==> config.mk <==
export PLATFORM = asap7
export DESIGN_NAME = rom_loader_flat
export DESIGN_NICKNAME = d
export VERILOG_FILES = /design/src/rtl/rom_loader_if.sv /design/src/rtl/rom_loader.sv /design/src/flat_wrapper.sv
export SDC_FILE = /design/constraint.sdc
export NUM_CORES = 1
export LEC_CHECK = 0
export BUFFER_PORTS_ARGS = -buffer_cell BUFx2_ASAP7_75t_R
export CAP_MARGIN = 0
export CELL_PAD_IN_SITES_DETAIL_PLACEMENT = 2
export CELL_PAD_IN_SITES_GLOBAL_PLACEMENT = 2
export CORE_MARGIN = 1
export CORE_UTILIZATION = 42
export CORNER = TC
export DETAILED_ROUTE_END_ITERATION = 10
export PLACE_DENSITY = 0.82
export SLEW_MARGIN = 20
export SYNTH_ARGS = -nofsm -noshare
export SYNTH_HDL_FRONTEND = slang
export SYNTH_SLANG_ARGS = --single-unit
==> constraint.sdc <==
# times in ps, capacitances in fF
create_clock -name clk -period 380 [get_ports clk]
set_input_delay 38 -clock clk [delete_from_list [all_inputs] [get_ports clk]]
set_output_delay 38 -clock clk [all_outputs]
set_load 0.5 [all_outputs]
==> src/rtl/rom_loader_if.sv <==
// Byte-stream input, program-memory write port and loader status, bundled
// between a host (master) and the rom_loader block (slave).
interface rom_loader_if #(
   parameter int WIDTH      = 32,
   parameter int ADDR_WIDTH = 16
);
   logic                  start;
   logic [7:0]            rx_data;
   logic                  rx_valid;
   logic [ADDR_WIDTH-1:0] address_rom;
   logic [WIDTH-1:0]      data_in_rom;
   logic                  wren_rom;
   logic                  cores_hold;
   logic                  busy;
   logic                  load_done;
   logic                  load_error;

   modport master (
      output start, rx_data, rx_valid,
      input  address_rom, data_in_rom, wren_rom, cores_hold, busy, load_done, load_error
   );

   modport slave (
      input  start, rx_data, rx_valid,
      output address_rom, data_in_rom, wren_rom, cores_hold, busy, load_done, load_error
   );
endinterface

==> src/rtl/rom_loader.sv <==
// Receives a length-prefixed, MSB-first byte stream and writes it word by word
// into program memory, keeping the cores in reset until the load completes.
module rom_loader #(
   parameter int WIDTH      = 32,
   parameter int ADDR_WIDTH = 16,
   parameter int TIMEOUT    = 50000
) (
   input  logic        clk,
   input  logic        rst_n,
   rom_loader_if.slave bus
);
   localparam int BYTES = WIDTH / 8;
   localparam int BC_W  = (BYTES > 1) ? $clog2(BYTES) : 1;
   localparam int GAP_W = $clog2(TIMEOUT + 1);

   localparam logic [2:0] S_IDLE   = 3'd0;
   localparam logic [2:0] S_LEN_HI = 3'd1;
   localparam logic [2:0] S_LEN_LO = 3'd2;
   localparam logic [2:0] S_DATA   = 3'd3;
   localparam logic [2:0] S_DONE   = 3'd4;
   localparam logic [2:0] S_ERROR  = 3'd5;

   logic [2:0]            state;
   logic [15:0]           word_len;
   logic [15:0]           word_idx;
   logic [BC_W-1:0]       byte_cnt;
   logic [GAP_W-1:0]      gap_cnt;
   logic [WIDTH-1:0]      asm_word;
   logic                  last_wr;

   logic                  vld_p1;
   logic [ADDR_WIDTH-1:0] wr_addr_p1;
   logic [WIDTH-1:0]      wr_data_p1;

   logic [WIDTH-1:0]      asm_next;
   logic                  word_end;
   logic                  gap_expired;

   function automatic logic [WIDTH-1:0] shift_in(input logic [WIDTH-1:0] word,
                                                 input logic [7:0]       b);
      return WIDTH'({word, b});
   endfunction

   assign asm_next    = shift_in(asm_word, bus.rx_data);
   assign word_end    = (byte_cnt == BC_W'(BYTES - 1));
   // Fires on the silent cycle that brings the idle count up to TIMEOUT.
   assign gap_expired = (gap_cnt == GAP_W'(TIMEOUT - 1));

   // Stage p0: byte acceptance, word assembly and sequencing
   always_ff @(posedge clk or negedge rst_n) begin
      if (!rst_n) begin
         state      <= S_IDLE;
         word_len   <= '0;
         word_idx   <= '0;
         byte_cnt   <= '0;
         gap_cnt    <= '0;
         asm_word   <= '0;
         last_wr    <= 1'b0;
         vld_p1     <= 1'b0;
         wr_addr_p1 <= '0;
         wr_data_p1 <= '0;
      end else begin
         vld_p1 <= 1'b0;
         case (state)
            S_IDLE, S_DONE, S_ERROR: begin
               if (bus.start) begin
                  state    <= S_LEN_HI;
                  word_idx <= '0;
                  byte_cnt <= '0;
                  gap_cnt  <= '0;
                  asm_word <= '0;
                  last_wr  <= 1'b0;
               end
            end
            S_LEN_HI: begin
               if (bus.rx_valid) begin
                  word_len[15:8] <= bus.rx_data;
                  gap_cnt        <= '0;
                  state          <= S_LEN_LO;
               end else if (gap_expired) begin
                  state <= S_ERROR;
               end else begin
                  gap_cnt <= gap_cnt + GAP_W'(1);
               end
            end
            S_LEN_LO: begin
               if (bus.rx_valid) begin
                  word_len[7:0] <= bus.rx_data;
                  gap_cnt       <= '0;
                  state         <= ({word_len[15:8], bus.rx_data} == 16'd0) ? S_DONE : S_DATA;
               end else if (gap_expired) begin
                  state <= S_ERROR;
               end else begin
                  gap_cnt <= gap_cnt + GAP_W'(1);
               end
            end
            S_DATA: begin
               // The final write is on the bus this cycle; finish alongside it.
               if (last_wr) begin
                  state   <= S_DONE;
                  last_wr <= 1'b0;
               end else if (bus.rx_valid) begin
                  asm_word <= asm_next;
                  gap_cnt  <= '0;
                  if (word_end) begin
                     byte_cnt   <= '0;
                     vld_p1     <= 1'b1;
                     wr_addr_p1 <= ADDR_WIDTH'(word_idx);
                     wr_data_p1 <= asm_next;
                     word_idx   <= word_idx + 16'd1;
                     if (word_idx == word_len - 16'd1) last_wr <= 1'b1;
                  end else begin
                     byte_cnt <= byte_cnt + BC_W'(1);
                  end
               end else if (gap_expired) begin
                  state <= S_ERROR;
               end else begin
                  gap_cnt <= gap_cnt + GAP_W'(1);
               end
            end
            default: state <= S_IDLE;
         endcase
      end
   end

   // Stage p1: memory write port
   assign bus.wren_rom    = vld_p1;
   assign bus.address_rom = wr_addr_p1;
   assign bus.data_in_rom = wr_data_p1;

   assign bus.busy       = (state == S_LEN_HI) || (state == S_LEN_LO) || (state == S_DATA);
   assign bus.load_done  = (state == S_DONE);
   assign bus.load_error = (state == S_ERROR);
   assign bus.cores_hold = (state != S_DONE);
endmodule

==> src/flat_wrapper.sv <==
// flat-port wrapper written by rule: the top's interface ports become plain ports
module rom_loader_flat 
#(
   parameter int WIDTH      = 32,
   parameter int ADDR_WIDTH = 16,
   parameter int TIMEOUT    = 50000
)
  (clk, rst_n, bus_start, bus_rx_data, bus_rx_valid, bus_address_rom, bus_data_in_rom, bus_wren_rom, bus_cores_hold, bus_busy, bus_load_done, bus_load_error);
  rom_loader_if #(.WIDTH(WIDTH), .ADDR_WIDTH(ADDR_WIDTH)) bus_i ();
  input  logic clk;
  input  logic rst_n;
  input wire logic [$bits(bus_i.start)-1:0] bus_start;
  input wire logic [$bits(bus_i.rx_data)-1:0] bus_rx_data;
  input wire logic [$bits(bus_i.rx_valid)-1:0] bus_rx_valid;
  output wire logic [$bits(bus_i.address_rom)-1:0] bus_address_rom;
  output wire logic [$bits(bus_i.data_in_rom)-1:0] bus_data_in_rom;
  output wire logic [$bits(bus_i.wren_rom)-1:0] bus_wren_rom;
  output wire logic [$bits(bus_i.cores_hold)-1:0] bus_cores_hold;
  output wire logic [$bits(bus_i.busy)-1:0] bus_busy;
  output wire logic [$bits(bus_i.load_done)-1:0] bus_load_done;
  output wire logic [$bits(bus_i.load_error)-1:0] bus_load_error;
  assign bus_i.start = bus_start;
  assign bus_i.rx_data = bus_rx_data;
  assign bus_i.rx_valid = bus_rx_valid;
  assign bus_address_rom = bus_i.address_rom;
  assign bus_data_in_rom = bus_i.data_in_rom;
  assign bus_wren_rom = bus_i.wren_rom;
  assign bus_cores_hold = bus_i.cores_hold;
  assign bus_busy = bus_i.busy;
  assign bus_load_done = bus_i.load_done;
  assign bus_load_error = bus_i.load_error;
  rom_loader #(.WIDTH(WIDTH), .ADDR_WIDTH(ADDR_WIDTH), .TIMEOUT(TIMEOUT)) u_core (.clk(clk), .rst_n(rst_n), .bus(bus_i));
endmodule
==> asap7_excerpts/config.mk <==
# Some lines of asap7/config.mk
# A value set with ?= is a default, which the design's own settings replace.
export DONT_USE_CELLS          = *x1p*_ASAP7* *xp*_ASAP7*
export DONT_USE_CELLS          += SDF* ICG*
export IO_PLACER_H             ?= M4
export IO_PLACER_V             ?= M5
export MIN_ROUTING_LAYER       ?= M2
export MIN_CLK_ROUTING_LAYER   ?= M4
export MAX_ROUTING_LAYER       ?= M7
==> asap7_excerpts/tech.lef <==
# Some lines of asap7/lef/asap7_tech_1x_201209.lef
LAYER M2
  TYPE ROUTING ;
  DIRECTION HORIZONTAL ;
  WIDTH 0.018 ;
  PITCH 0.045 0.036 ;
END M2
LAYER M3
  TYPE ROUTING ;
  DIRECTION VERTICAL ;
  PITCH 0.036 ;
  WIDTH 0.018 ;
END M3
LAYER M4
  TYPE ROUTING ;
  DIRECTION HORIZONTAL ;
  PITCH 0.048 ;
  WIDTH 0.024 ;
END M4
LAYER M5
  TYPE ROUTING ;
  DIRECTION VERTICAL ;
  PITCH 0.048 ;
  WIDTH 0.024 ;
END M5
LAYER M6
  TYPE ROUTING ;
  DIRECTION HORIZONTAL ;
  PITCH 0.064 ;
  WIDTH 0.032 ;
END M6
LAYER M7
  TYPE ROUTING ;
  DIRECTION VERTICAL ;
  PITCH 0.064 ;
  WIDTH 0.032 ;
  TYPE ROUTING ;
  DIRECTION VERTICAL ;
END M7
# Some lines of asap7/lef/asap7sc7p5t_28_R_1x_220121a.lef
SITE asap7sc7p5t
  CLASS CORE ;
  SIZE 0.054 BY 0.270 ;
END asap7sc7p5t
==> asap7_excerpts/setRC.tcl <==
# Some lines of asap7/setRC.tcl
# kohm/um and fF/um, for estimates until the routed wires are extracted.
set_layer_rc -layer M2 -resistance 4.62311E-02 -capacitance 1.84542E-01
set_layer_rc -layer M3 -resistance 3.63251E-02 -capacitance 1.53955E-01
set_layer_rc -layer M4 -resistance 2.03083E-02 -capacitance 1.89434E-01
set_layer_rc -layer M5 -resistance 1.93005E-02 -capacitance 1.71593E-01
set_layer_rc -layer M6 -resistance 1.18619E-02 -capacitance 1.76146E-01
set_layer_rc -layer M7 -resistance 1.25311E-02 -capacitance 1.47030E-01
set_wire_rc -signal -resistance 3.23151E-02 -capacitance 1.73323E-01
set_wire_rc -clock -resistance 5.13971E-02 -capacitance 1.44549E-01
==> asap7_excerpts/cells.lib <==
/* An excerpt, not the whole library; the values are those that the flow read. It holds, for a
   selection of cell families, the type with the most instances after synthesis of run 1. It also
   covers part of the worst setup path after synthesis of run 1. Delay tables are given for some
   arcs of that path, cut to the rows and columns near its slews and loads. Of an arc's conditions,
   only those that set its delay on the path are kept. The other tables are samples, cut to their
   first index points. Units and nominal conditions, the same in each file, are given once. Other
   cells, attributes and tables are omitted. */
/* asap7/lib/NLDM/asap7sc7p5t_INVBUF_RVT_TT_nldm_220122.lib.gz */
library (asap7sc7p5t_INVBUF_RVT_TT_nldm_211120) {
  delay_model : table_lookup;
  capacitive_load_unit (1,ff);
  leakage_power_unit : "1pW";
  time_unit : "1ps";
  voltage_unit : "1V";
  nom_temperature : 25;
  nom_voltage : 0.7;
  operating_conditions (PVT_0P7V_25C) {
    process : 1;
    temperature : 25;
    voltage : 0.7;
  }
  cell (INVx1_ASAP7_75t_R) {
    area : 0.04374;
    leakage_power () {
      value : 51.1588;
    }
    pin (Y) {
      direction : output;
      function : "!A";
      max_capacitance : 46.08;
    }
    pin (A) {
      direction : input;
      capacitance : 0.619928;
    }
  }
}
/* asap7/lib/NLDM/asap7sc7p5t_OA_RVT_TT_nldm_211120.lib.gz */
library (asap7sc7p5t_OA_RVT_TT_nldm_211120) {
  power_lut_template (power_template_7x7_x1) {
    variable_1 : input_transition_time;
    variable_2 : total_output_net_capacitance;
  }
  cell (OA21x2_ASAP7_75t_R) {
    area : 0.10206;
    leakage_power () {
      value : 177.822;
    }
    pin (Y) {
      direction : output;
      function : "(A1 * B) + (A2 * B)";
      max_capacitance : 92.16;
      internal_power () {
        related_pin : "B";
        when : "(!A1 * A2)";
        rise_power (power_template_7x7_x1) {
          index_1 ("5, 10");
          index_2 ("1.44, 2.88, 5.76");
          values ( \
            "0.171632, 0.179926, 0.188341", \
            "0.167973, 0.176017, 0.184647" \
          );
        }
      }
    }
    pin (A1) {
      direction : input;
      capacitance : 0.554684;
    }
    pin (A2) {
      direction : input;
      capacitance : 0.584891;
    }
    pin (B) {
      direction : input;
      capacitance : 0.572654;
    }
  }
}
/* asap7/lib/NLDM/asap7sc7p5t_SEQ_RVT_TT_nldm_220123.lib */
library (asap7sc7p5t_SEQ_RVT_TT_nldm_220123) {
  lu_table_template (delay_template_7x7) {
    variable_1 : input_net_transition;
    variable_2 : total_output_net_capacitance;
  }
  power_lut_template (passive_power_template_7x1) {
    variable_1 : input_transition_time;
  }
  cell (DFFASRHQNx1_ASAP7_75t_R) {
    area : 0.37908;
    leakage_power () {
      value : 288.555;
    }
    pin (QN) {
      direction : output;
      function : "IQN";
      max_capacitance : 46.08;
      timing () {
        related_pin : "CLK";
        timing_sense : non_unate;
        timing_type : rising_edge;
        cell_fall (delay_template_7x7) {
          index_1 ("5, 10, 20");
          index_2 ("2.88, 5.76, 11.52");
          values ( \
            "67.2161, 80.6453, 102.26", \
            "68.9454, 82.3745, 103.994", \
            "72.3062, 85.7377, 107.359" \
          );
        }
      }
    }
    pin (CLK) {
      direction : input;
      capacitance : 0.462899;
      internal_power () {
        when : "(!D * !RESETN * !SETN * !QN)";
        rise_power (passive_power_template_7x1) {
          index_1 ("5, 10");
          values ( \
            "0.267014, 0.264108" \
          );
        }
      }
    }
    pin (D) {
      direction : input;
      capacitance : 0.561679;
    }
    pin (RESETN) {
      direction : input;
      capacitance : 0.73979;
    }
    pin (SETN) {
      direction : input;
      capacitance : 1.07945;
    }
    ff (IQN,IQNN) {
      clear : "!SETN";
      clocked_on : "CLK";
      next_state : "!D";
      preset : "!RESETN";
    }
  }
}
/* asap7/lib/NLDM/asap7sc7p5t_SIMPLE_RVT_TT_nldm_211120.lib.gz */
library (asap7sc7p5t_SIMPLE_RVT_TT_nldm_211120) {
  lu_table_template (delay_template_7x7_x1) {
    variable_1 : input_net_transition;
    variable_2 : total_output_net_capacitance;
  }
  cell (AND2x2_ASAP7_75t_R) {
    area : 0.08748;
    pin (Y) {
      direction : output;
      function : "(A * B)";
      max_capacitance : 92.16;
      timing () {
        related_pin : "B";
        timing_sense : positive_unate;
        timing_type : combinational;
        cell_rise (delay_template_7x7_x1) {
          index_1 ("5, 10, 20");
          index_2 ("1.44, 2.88, 5.76");
          values ( \
            "19.3874, 22.9997, 29.2926", \
            "21.042, 24.6474, 30.9179", \
            "24.0901, 27.6689, 33.958" \
          );
        }
      }
    }
    pin (A) {
      direction : input;
      capacitance : 0.483326;
    }
    pin (B) {
      direction : input;
      capacitance : 0.526322;
    }
  }
  cell (NAND2x1_ASAP7_75t_R) {
    area : 0.08748;
    leakage_power () {
      value : 91.2355;
    }
    pin (Y) {
      direction : output;
      function : "(!A) + (!B)";
      max_capacitance : 46.08;
    }
    pin (A) {
      direction : input;
      capacitance : 0.990183;
    }
    pin (B) {
      direction : input;
      capacitance : 0.990331;
    }
  }
  cell (OR3x1_ASAP7_75t_R) {
    area : 0.08748;
    pin (Y) {
      direction : output;
      function : "(A) + (B) + (C)";
      max_capacitance : 46.08;
      timing () {
        related_pin : "B";
        timing_sense : positive_unate;
        timing_type : combinational;
        cell_fall (delay_template_7x7_x1) {
          index_1 ("40, 80");
          index_2 ("1.44, 2.88, 5.76");
          values ( \
            "39.0772, 45.0603, 55.3883", \
            "46.0072, 52.2006, 62.8343" \
          );
        }
      }
      timing () {
        related_pin : "C";
        timing_sense : positive_unate;
        timing_type : combinational;
        cell_fall (delay_template_7x7_x1) {
          index_1 ("20, 40");
          index_2 ("2.88, 5.76, 11.52");
          values ( \
            "40.6799, 50.9759, 70.111", \
            "44.4442, 54.7112, 73.8859" \
          );
        }
      }
    }
    pin (A) {
      direction : input;
      capacitance : 0.591509;
    }
    pin (B) {
      direction : input;
      capacitance : 0.553062;
    }
    pin (C) {
      direction : input;
      capacitance : 0.553348;
    }
  }
  cell (OR4x1_ASAP7_75t_R) {
    area : 0.10206;
    pin (Y) {
      direction : output;
      function : "(A) + (B) + (C) + (D)";
      max_capacitance : 46.08;
      timing () {
        related_pin : "D";
        timing_sense : positive_unate;
        timing_type : combinational;
        cell_fall (delay_template_7x7_x1) {
          index_1 ("10, 20, 40, 80");
          index_2 ("1.44, 2.88");
          values ( \
            "41.7428, 48.3407", \
            "43.6281, 50.2253", \
            "47.0284, 53.5922", \
            "52.0525, 58.8766" \
          );
        }
      }
    }
    pin (A) {
      direction : input;
      capacitance : 0.596175;
    }
    pin (B) {
      direction : input;
      capacitance : 0.551855;
    }
    pin (C) {
      direction : input;
      capacitance : 0.547777;
    }
    pin (D) {
      direction : input;
      capacitance : 0.567232;
    }
  }
  cell (OR5x1_ASAP7_75t_R) {
    area : 0.11664;
    pin (Y) {
      direction : output;
      function : "(A) + (B) + (C) + (D) + (E)";
      max_capacitance : 46.08;
      timing () {
        related_pin : "D";
        timing_sense : positive_unate;
        timing_type : combinational;
        cell_fall (delay_template_7x7_x1) {
          index_1 ("20, 40");
          index_2 ("0.72, 1.44, 2.88, 5.76");
          values ( \
            "47.8468, 52.3726, 59.6515, 71.5095", \
            "51.3961, 55.9351, 63.1926, 75.0521" \
          );
        }
      }
    }
    pin (A) {
      direction : input;
      capacitance : 0.516661;
    }
    pin (B) {
      direction : input;
      capacitance : 0.469667;
    }
    pin (C) {
      direction : input;
      capacitance : 0.468006;
    }
    pin (D) {
      direction : input;
      capacitance : 0.468636;
    }
    pin (E) {
      direction : input;
      capacitance : 0.505944;
    }
  }
  cell (XOR2x2_ASAP7_75t_R) {
    area : 0.16038;
    pin (Y) {
      direction : output;
      function : "(A * !B) + (!A * B)";
      max_capacitance : 92.16;
      timing () {
        related_pin : "B";
        timing_sense : negative_unate;
        timing_type : combinational;
        when : "A";
        cell_rise (delay_template_7x7_x1) {
          index_1 ("20, 40");
          index_2 ("1.44, 2.88, 5.76");
          values ( \
            "37.7394, 41.5295, 48.0387", \
            "43.6157, 47.4716, 53.9766" \
          );
        }
      }
    }
    pin (A) {
      direction : input;
      capacitance : 0.920837;
    }
    pin (B) {
      direction : input;
      capacitance : 0.972031;
    }
  }
}
* Use of the excerpt's cells after synthesis of run 1
** Cells by type
- DFFASRHQNx1 :: count 127, area 48.143 µm²
- INVx1 :: count 84, area 3.674 µm²
- OA21x2 :: count 52, area 5.307 µm²
- NAND2x1 :: count 42, area 3.674 µm²
- OR3x1 :: count 37, area 3.237 µm²
- AND2x2 :: count 21, area 1.837 µm²
- XOR2x2 :: count 13, area 2.085 µm²
- OR4x1 :: count 11, area 1.123 µm²
- OR5x1 :: count 1, area 0.117 µm²
- other types (30) :: count 232, area 24.844 µm²
- total :: count 620, area 94.041 µm²

* Worst setup path after synthesis of run 1, arc by arc
No wires, ideal clock.
** Launch
- Path kind :: register to register
- Launch clock arrival :: 0.0 ps
** Arcs
- DFFASRHQNx1 :: pins CLK->QN, transitions rise->fall, slew at the input 0.0 ps, fanout 6, load capacitance 4.06 fF, arc delay 71.0 ps, output arrival 71.0 ps
- OR3x1 :: pins B->Y, transitions fall->fall, slew at the input 45.6 ps, fanout 4, load capacitance 2.21 fF, arc delay 43.3 ps, output arrival 114.2 ps
- OR4x1 :: pins D->Y, transitions fall->fall, slew at the input 22.4 ps, fanout 4, load capacitance 2.58 fF, arc delay 49.2 ps, output arrival 163.5 ps
- OR3x1 :: pins C->Y, transitions fall->fall, slew at the input 27.2 ps, fanout 5, load capacitance 3.09 fF, arc delay 42.8 ps, output arrival 206.3 ps
- OR5x1 :: pins D->Y, transitions fall->fall, slew at the input 28.1 ps, fanout 2, load capacitance 1.50 fF, arc delay 54.1 ps, output arrival 260.4 ps
- XOR2x2 :: pins B->Y, transitions fall->rise, slew at the input 22.4 ps, fanout 1, load capacitance 0.53 fF, arc delay 36.0 ps, output arrival 296.5 ps
- AND2x2 :: pins B->Y, transitions rise->rise, slew at the input 9.3 ps, fanout 1, load capacitance 0.56 fF, arc delay 18.6 ps, output arrival 315.1 ps
** End of the path
- Data arrival time :: 315.1 ps
- Data required time :: 361.2 ps
- Slack :: 46.2 ps

==> results of run 1 <==
## sequential cells by signal (all words and copies together), names as in the netlist
| register | flops |
|---|---|
| u_core.asm_word | 24 |
| u_core.bus.address_rom | 16 |
| u_core.bus.data_in_rom | 32 |
| u_core.bus.wren_rom | 1 |
| u_core.byte_cnt | 2 |
| u_core.gap_cnt | 16 |
| u_core.last_wr | 1 |
| u_core.state | 3 |
| u_core.word_idx | 16 |
| u_core.word_len | 16 |
## where the power goes
part | switching [uW] | total (uW) | internal (uW)
registers | 110 | 601 | 492
logic | 311 | 623 | 312
clock network | 174 | 401 | 227
## how the worst max path moves through the flow
stage                             from                   to  slack (ps)  depth (start not counted)
floorplan           u_core.word_idx[1]  u_core.word_idx[15]          46                          6
global placement    u_core.gap_cnt[11]    u_core.gap_cnt[3]          41                          6
detailed placement  u_core.gap_cnt[11]    u_core.gap_cnt[3]          36                          6
CTS                 u_core.word_idx[2]  u_core.word_idx[15]          26                          6
global route        u_core.word_idx[2]  u_core.word_idx[15]          17                          6
finish              u_core.word_idx[2]  u_core.word_idx[15]          26                          6
## cell families after synthesis
logic type	share of synthesized area, %
and+or+nand+nor	19.4
AOI/OAI and AO/OA	17.9
DFF	51.2
buffers and inverters	6.81
xor gates and xnor gates	4.60
other	0.0465
## final cells by class
type                            count  share of cell area (%)
Sequential cell                   127                    42.8
Multi-Input combinational cell    376                    35.1
Timing Repair Buffer               93                    6.40
Tie cell                          127                    4.94
Clock buffer                       21                    3.53
Inverter                           86                    3.41
Tap cell                          110                    2.85
Clock inverter                     11                   0.895
## cell usage after synthesis, drive strengths merged
| cell | number | area (um^2) |
|---|---|---|
| OR2 | 10 | 0.875 |
| OR5 | 1 | 0.117 |
| NOR3 | 4 | 0.642 |
| AO32 | 4 | 0.481 |
| NAND3 | 2 | 0.321 |
| AND3 | 33 | 2.89 |
| OR4 | 11 | 1.12 |
| XOR2 | 13 | 2.08 |
| OR3 | 37 | 3.24 |
| DFFASRHQN | 127 | 48.1 |
| OA211 | 7 | 0.816 |
| AOI21 | 3 | 0.350 |
| OAI22 | 16 | 2.33 |
| INV | 86 | 3.83 |
| AND5 | 6 | 0.700 |
| OA33 | 1 | 0.146 |
| AO22 | 9 | 1.18 |
| NOR2 | 25 | 2.19 |
| BUF | 30 | 2.57 |
| AOI221 | 3 | 0.612 |
| XNOR2 | 14 | 2.25 |
| TIEHI | 1 | 0.0437 |
| NAND2 | 43 | 3.82 |
| OA21 | 52 | 5.31 |
| AND2 | 21 | 1.84 |
| OAI21 | 16 | 1.87 |
| AND4 | 5 | 0.510 |
| AO221 | 2 | 0.306 |
| AO21 | 36 | 3.15 |
| AOI22 | 1 | 0.146 |
| AOI211 | 1 | 0.175 |
## metrics by stage
| stage | setup slack, ps | area [um^2] | hold slack [ps] |
|---|---|---|---|
| 2_1_floorplan | 46.2 | 99.6 | 16.8 |
| 3_3_place_gp | 40.6 | 106 | 57.0 |
| 3_5_place_dp | 35.8 | 106 | 58.5 |
| 4_1_cts | 26.2 | 112 | 1.29 |
| 5_1_grt | 16.6 | 112 | 0.161 |
| 6_report | 25.7 | 112 | 3.41 |
## per-layer routing
metal | part of all wire [%] | routed length [um] | track usage [%]
M3 | 52 | 1100 | 19.7
M2 | 40 | 835 | 21.0
M7 | 0 | 0 | 0
M5 | 2.6 | 54 | 2.45
M6 | 0 | 0 | 0
M4 | 5.3 | 111 | 1.94
## worst register-to-register path, delay by kind of cell, from the launching register on
family,cells,stage delay [ps]
AND/OR/NAND/NOR,5,222
flip-flops,1,76
XOR/XNOR,1,38
## timing repair
item | 4_1_cts | 5_1_grt
hold endpoints to repair | 73 | 7
setup buffers | 0 | 0
hold buffers | 12 | 2
==> impl_metrics.ini, run 1 <==
[run_status]
outcome = finished, final reports clean

[global_routing]
grt_pass1_wl_um = 3360
overflow = 0
grt_max_degree = 79
grt_pass1_vias = 6339
grt_util_all_layers_pct = 9.24

[timing]
setup_viol = 0
min_period_over_period_pct = 93.2
slew_viol_final = 0
max_slew_margin_pct = 55.4
fin_crit_ps = 354
hold_viol = 0
tightest_slew_ps = 143
rsz0062_at_grt = false
max_freq_mhz = 2820
fin_setup_tns_ps = 0
clock_skew_ps = 8.22

[setup_path]
slowest_stage = DFFASRHQNx1
crit_path_frequent_cell = OR3x1
r2r-start = u_core.word_idx[2]
cp_cell_sequence = OR3x1 > OR4x1 > OR3x1 > OR5x1 > XOR2x2 > AND2x2
critPathKind = flip-flop to flip-flop
worstPathBufferInverterCount = 0
slowest_delay_ps = 76
crit_path_end_kind = flip-flop
arrival_ps = 421
r2r_setup_slack_ps = 26
cp-start-kind = flip-flop
crit_required_ps = 446
cp_top_family = simple AND/OR/NAND/NOR gates
crit_fanout = 5
worstRegToRegCells = 6
reg2reg_to = u_core.word_idx[15]

[worst_hold_path]
hold_class = input pin to flip-flop
worstHoldStart = bus_rx_data[3]
holdPathStages = 3
min_to = u_core.word_len[11]

[clock_network]
cts_tree = done
clkSinkCount = 127
cts_root_buf = BUFx4
htreeDepth = 4
max-clock-path-buffers = 2
clk_pin_slew_ps = 15
clk_latency_ps = 87
post_cts_resized = 0
numCtsBuffers = 17

[layout]
fin_util_pct = 50.8
final_cell_mix = DFFASRHQNx1 (127), TIEHIx1 (127), INVx1 (84), BUFx2 (78), OA21x2 (52)
fill_cells = 1461
ff_latch_area_um2 = 48.1
syn_to_final_growth_pct = 19.5
multiInputGateArea_um2 = 39.5
antenna_cells = 0
fin_nets = 840
layout.cells.non_filler = 951
drive_above_1_share_pct = 29.5

[floorplan]
num_io_pins = 65
fp-row-count = 55
die_h_um = 17.0
start_util_pct = 42.5
die_w_um = 17.0
core-area_um2 = 221
die_area_um2 = 288

[detailed_routing]
wire_per_inst_um = 2.21
drt.antenna.violating_nets = 0
first_pass_iters = 3
drc = 0
drt-vias-per-instance = 6.74
vias = 6414
drt_iter0_markers = 167
detail_route.wirelength_um = 2100

[synth]
synth_cells = 620
synth-seq-cells = 127
yosysWarningCount = 1
syn_area_um2 = 94.0
yosysUniqueCellTypes = 39
synth.avg_cell_area_um2 = 0.152
yosysSeqAreaShare_pct = 51.2

[placed_design]
placed_cells = 905
dp_hpwl_um = 1510
place_congestion = 0.561
port_buffers = 64

[pwr]
p_per_area_mw_per_mm2 = 14500
ir_drop_v = 0.00308
p_leak_uw = 0.0796
power.total_uw = 1630

[run]
cap_violations = 0
Note: power is estimated with default switching activity, not from simulation.
==> run 2: changes to the inputs <==
Settings changed: ABC_AREA set to 1, CORE_UTILIZATION 42 to 41.
==> impl_metrics.ini, run 2 <==
[run_status]
outcome = finished, final reports clean

[layout]
ff_latch_area_um2 = 48.1
fill_cells = 1571
largest_reg_flops = 32
fin_util_pct = 49.9
syn_to_final_growth_pct = 20.4
drive_above_1_share_pct = 22.4
antenna_cells = 0
fin_nets = 919
final_cell_mix = DFFASRHQNx1 (127), TIEHIx1 (127), INVx1 (117), NOR2x1 (90), BUFx2 (82)
multiInputGateArea_um2 = 43.1

[timing]
tightest_slew_ps = 165
max_slew_margin_pct = 48.3
hold_viol = 0
fin_setup_tns_ps = 0
setup_viol = 0
clock_skew_ps = 5.43
min_period_over_period_pct = 93.1
rsz0062_at_grt = false
fin_crit_ps = 354
max_freq_mhz = 2830
slew_viol_final = 0

[global_routing]
overflow = 0
grt_max_degree = 49
grt_util_all_layers_pct = 9.15
busiest_layer = M2
grt_pass1_vias = 6615
grtUsagem4_pct = 2.41
grt_use_m3_pct = 19.3
m2_usage_pct = 21.1
grt_pass1_wl_um = 3540

[setup_path]
crit_fanout = 8
cp-start-kind = flip-flop
crit_required_ps = 442
worstPathBufferInverterCount = 4
critPathKind = flip-flop to flip-flop
arrival_ps = 416
cp_cell_sequence = INVx2 > AO21x2 > NOR2x2 > INVx2 > NAND2x1 > OAI21x1 > INVx2 > AND3x1 > INVx1 > AOI21x1
crit_path_frequent_cell = INVx2
slowest_delay_ps = 78
slowest_stage = DFFASRHQNx1
crit_path_end_kind = flip-flop
cp_top_family = buffers and inverters

[floorplan]
num_io_pins = 65
die_w_um = 17.5
start_util_pct = 41.5
die_area_um2 = 306
die_h_um = 17.5
core-area_um2 = 238
fp-row-count = 57

[pwr]
p_per_area_mw_per_mm2 = 14100
ir_drop_v = 0.00374
p_leak_uw = 0.0795

[detailed_routing]
drt_iter0_markers = 148
first_pass_iters = 5
drt.antenna.violating_nets = 0
wire_per_inst_um = 2.17
drt-m2-wl_um = 897
dr_wl_m4_um = 138
vias = 6771
route.m3.wl_um = 1170
detail_route.wirelength_um = 2240
drt-vias-per-instance = 6.55
drc = 0

[clock_network]
max-clock-path-buffers = 2
numCtsBuffers = 17
clk_pin_slew_ps = 15
cts_root_buf = BUFx4
clkSinkCount = 127
htreeDepth = 4
cts_tree = done
clk_latency_ps = 85

[placed_design]
dp_hpwl_um = 1630
port_buffers = 64
place_congestion = 0.568

[synth]
syn_area_um2 = 98.5
yosysWarningCount = 1
yosysSeqAreaShare_pct = 48.9
synth.avg_cell_area_um2 = 0.143
synth_top_area_share_pct = 48.9
synth-seq-cells = 127
synth_cells = 690
synth_area_leaders = DFFASRHQNx1 (49%), NOR2x1 (8.0%), AO21x1 (6.6%)
synth_most_common_cell = DFFASRHQNx1
yosys.area.top_type = DFFASRHQNx1
synthFlopType = DFFASRHQNx1
yosysUniqueCellTypes = 32
postSynth.asyncResetShare_pct = 100
netlist_top_cells_count = DFFASRHQNx1 (127), INVx1 (117), NOR2x1 (90)

[run]
cap_violations = 0

[worst_hold_path]
hold_class = input pin to flip-flop
-- run 2: cell types whose count changed in the layout (fill, tap and decap cells not counted), moves of 10 or more --
cell,before,now
AO21x1,36,74
AOI21x1,3,17
INVx1,84,117
NAND3x1,2,14
NOR2x1,25,90
OA21x2,52,18
OR3x1,37,2
XNOR2x2,14,4
-- run 2: per-layer routing --
metal / up-vias / part of all wire [%]
M1: 2520 / -
M2: 3956 / 40
M3: 253 / 52
M4: 42 / 6.2
M5: 0 / 1.7
M6: 0 / 0
M7: - / 0
-- run 2: final timing paths --
kind                       slack [ps]                    endpoint  cells after the start                 from
min in group asynchronous           6             u_core.state[2]                      3                rst_n
max reg2reg                        26          u_core.word_idx[5]                     10      u_core.state[1]
min                                 3          u_core.asm_word[7]                      3       bus_rx_data[7]
min reg2reg                        58         u_core.asm_word[22]                      1  u_core.asm_word[22]
max in group asynchronous         257  u_core.bus.data_in_rom[28]                      4                rst_n
max                                26          u_core.word_idx[5]                     10      u_core.state[1]
-- run 2: kinds of logic after synthesis --
logic type	Yosys count	share of synthesized area (%)
other	1	0.0444
AO/OA/AOI/OAI	161	17.3
flip-flops	127	48.9
XOR/XNOR	23	3.74
AND/OR/NAND/NOR	232	22.7
buffers and inverters	146	7.34
-- run 2: area by class of cell --
cell class / instances / share of cell area (%)
sequential: 127 / 40.6
multi-input combinational: 416 / 36.4
timing repair buffer: 94 / 6.07
tie: 127 / 4.68
inverter: 124 / 4.66
clock buffer: 23 / 3.77
tap: 114 / 2.80
clock inverter: 9 / 1.06
-- run 2: where the power goes --
group / switching [uW] / internal, uW / leakage, uW
registers: 107 / 469 / 0.0193
clock network: 178 / 253 / 0.00760
logic: 378 / 284 / 0.0526
total: 663 / 1010 / 0.0795
-- run 2: timing repair --
action / in CTS / in global routing
hold buffers: 18 / 1
hold endpoints to repair: 74 / 1
gates resized for setup: 0 / 0
endpoints found under the setup margin: 0 / 0
setup buffers: 0 / 0
-- run 2: worst min-delay path, cell delays in order --
cell and delay [ps]:
BUFx2 15, BUFx2 23, AO22x1 23
-- run 2: per-stage QoR --
| stage | instances | hold WS, ps | power, uW | setup WS (ps) | instance area [um^2] |
|---|---|---|---|---|---|
| detailed placement | 983 | 59.2 | 1240 | 28.9 | 111 |
| global placement | 983 | 58.2 | 1220 | 42.8 | 111 |
| floorplan | 816 | 16.8 | 1100 | 59.1 | 104 |
| finish | 1034 | 3.36 | 1670 | 26.4 | 119 |
| CTS | 1033 | 0.445 | 1680 | 29.1 | 119 |
| global route | 1034 | 0.516 | 1730 | 14.9 | 119 |
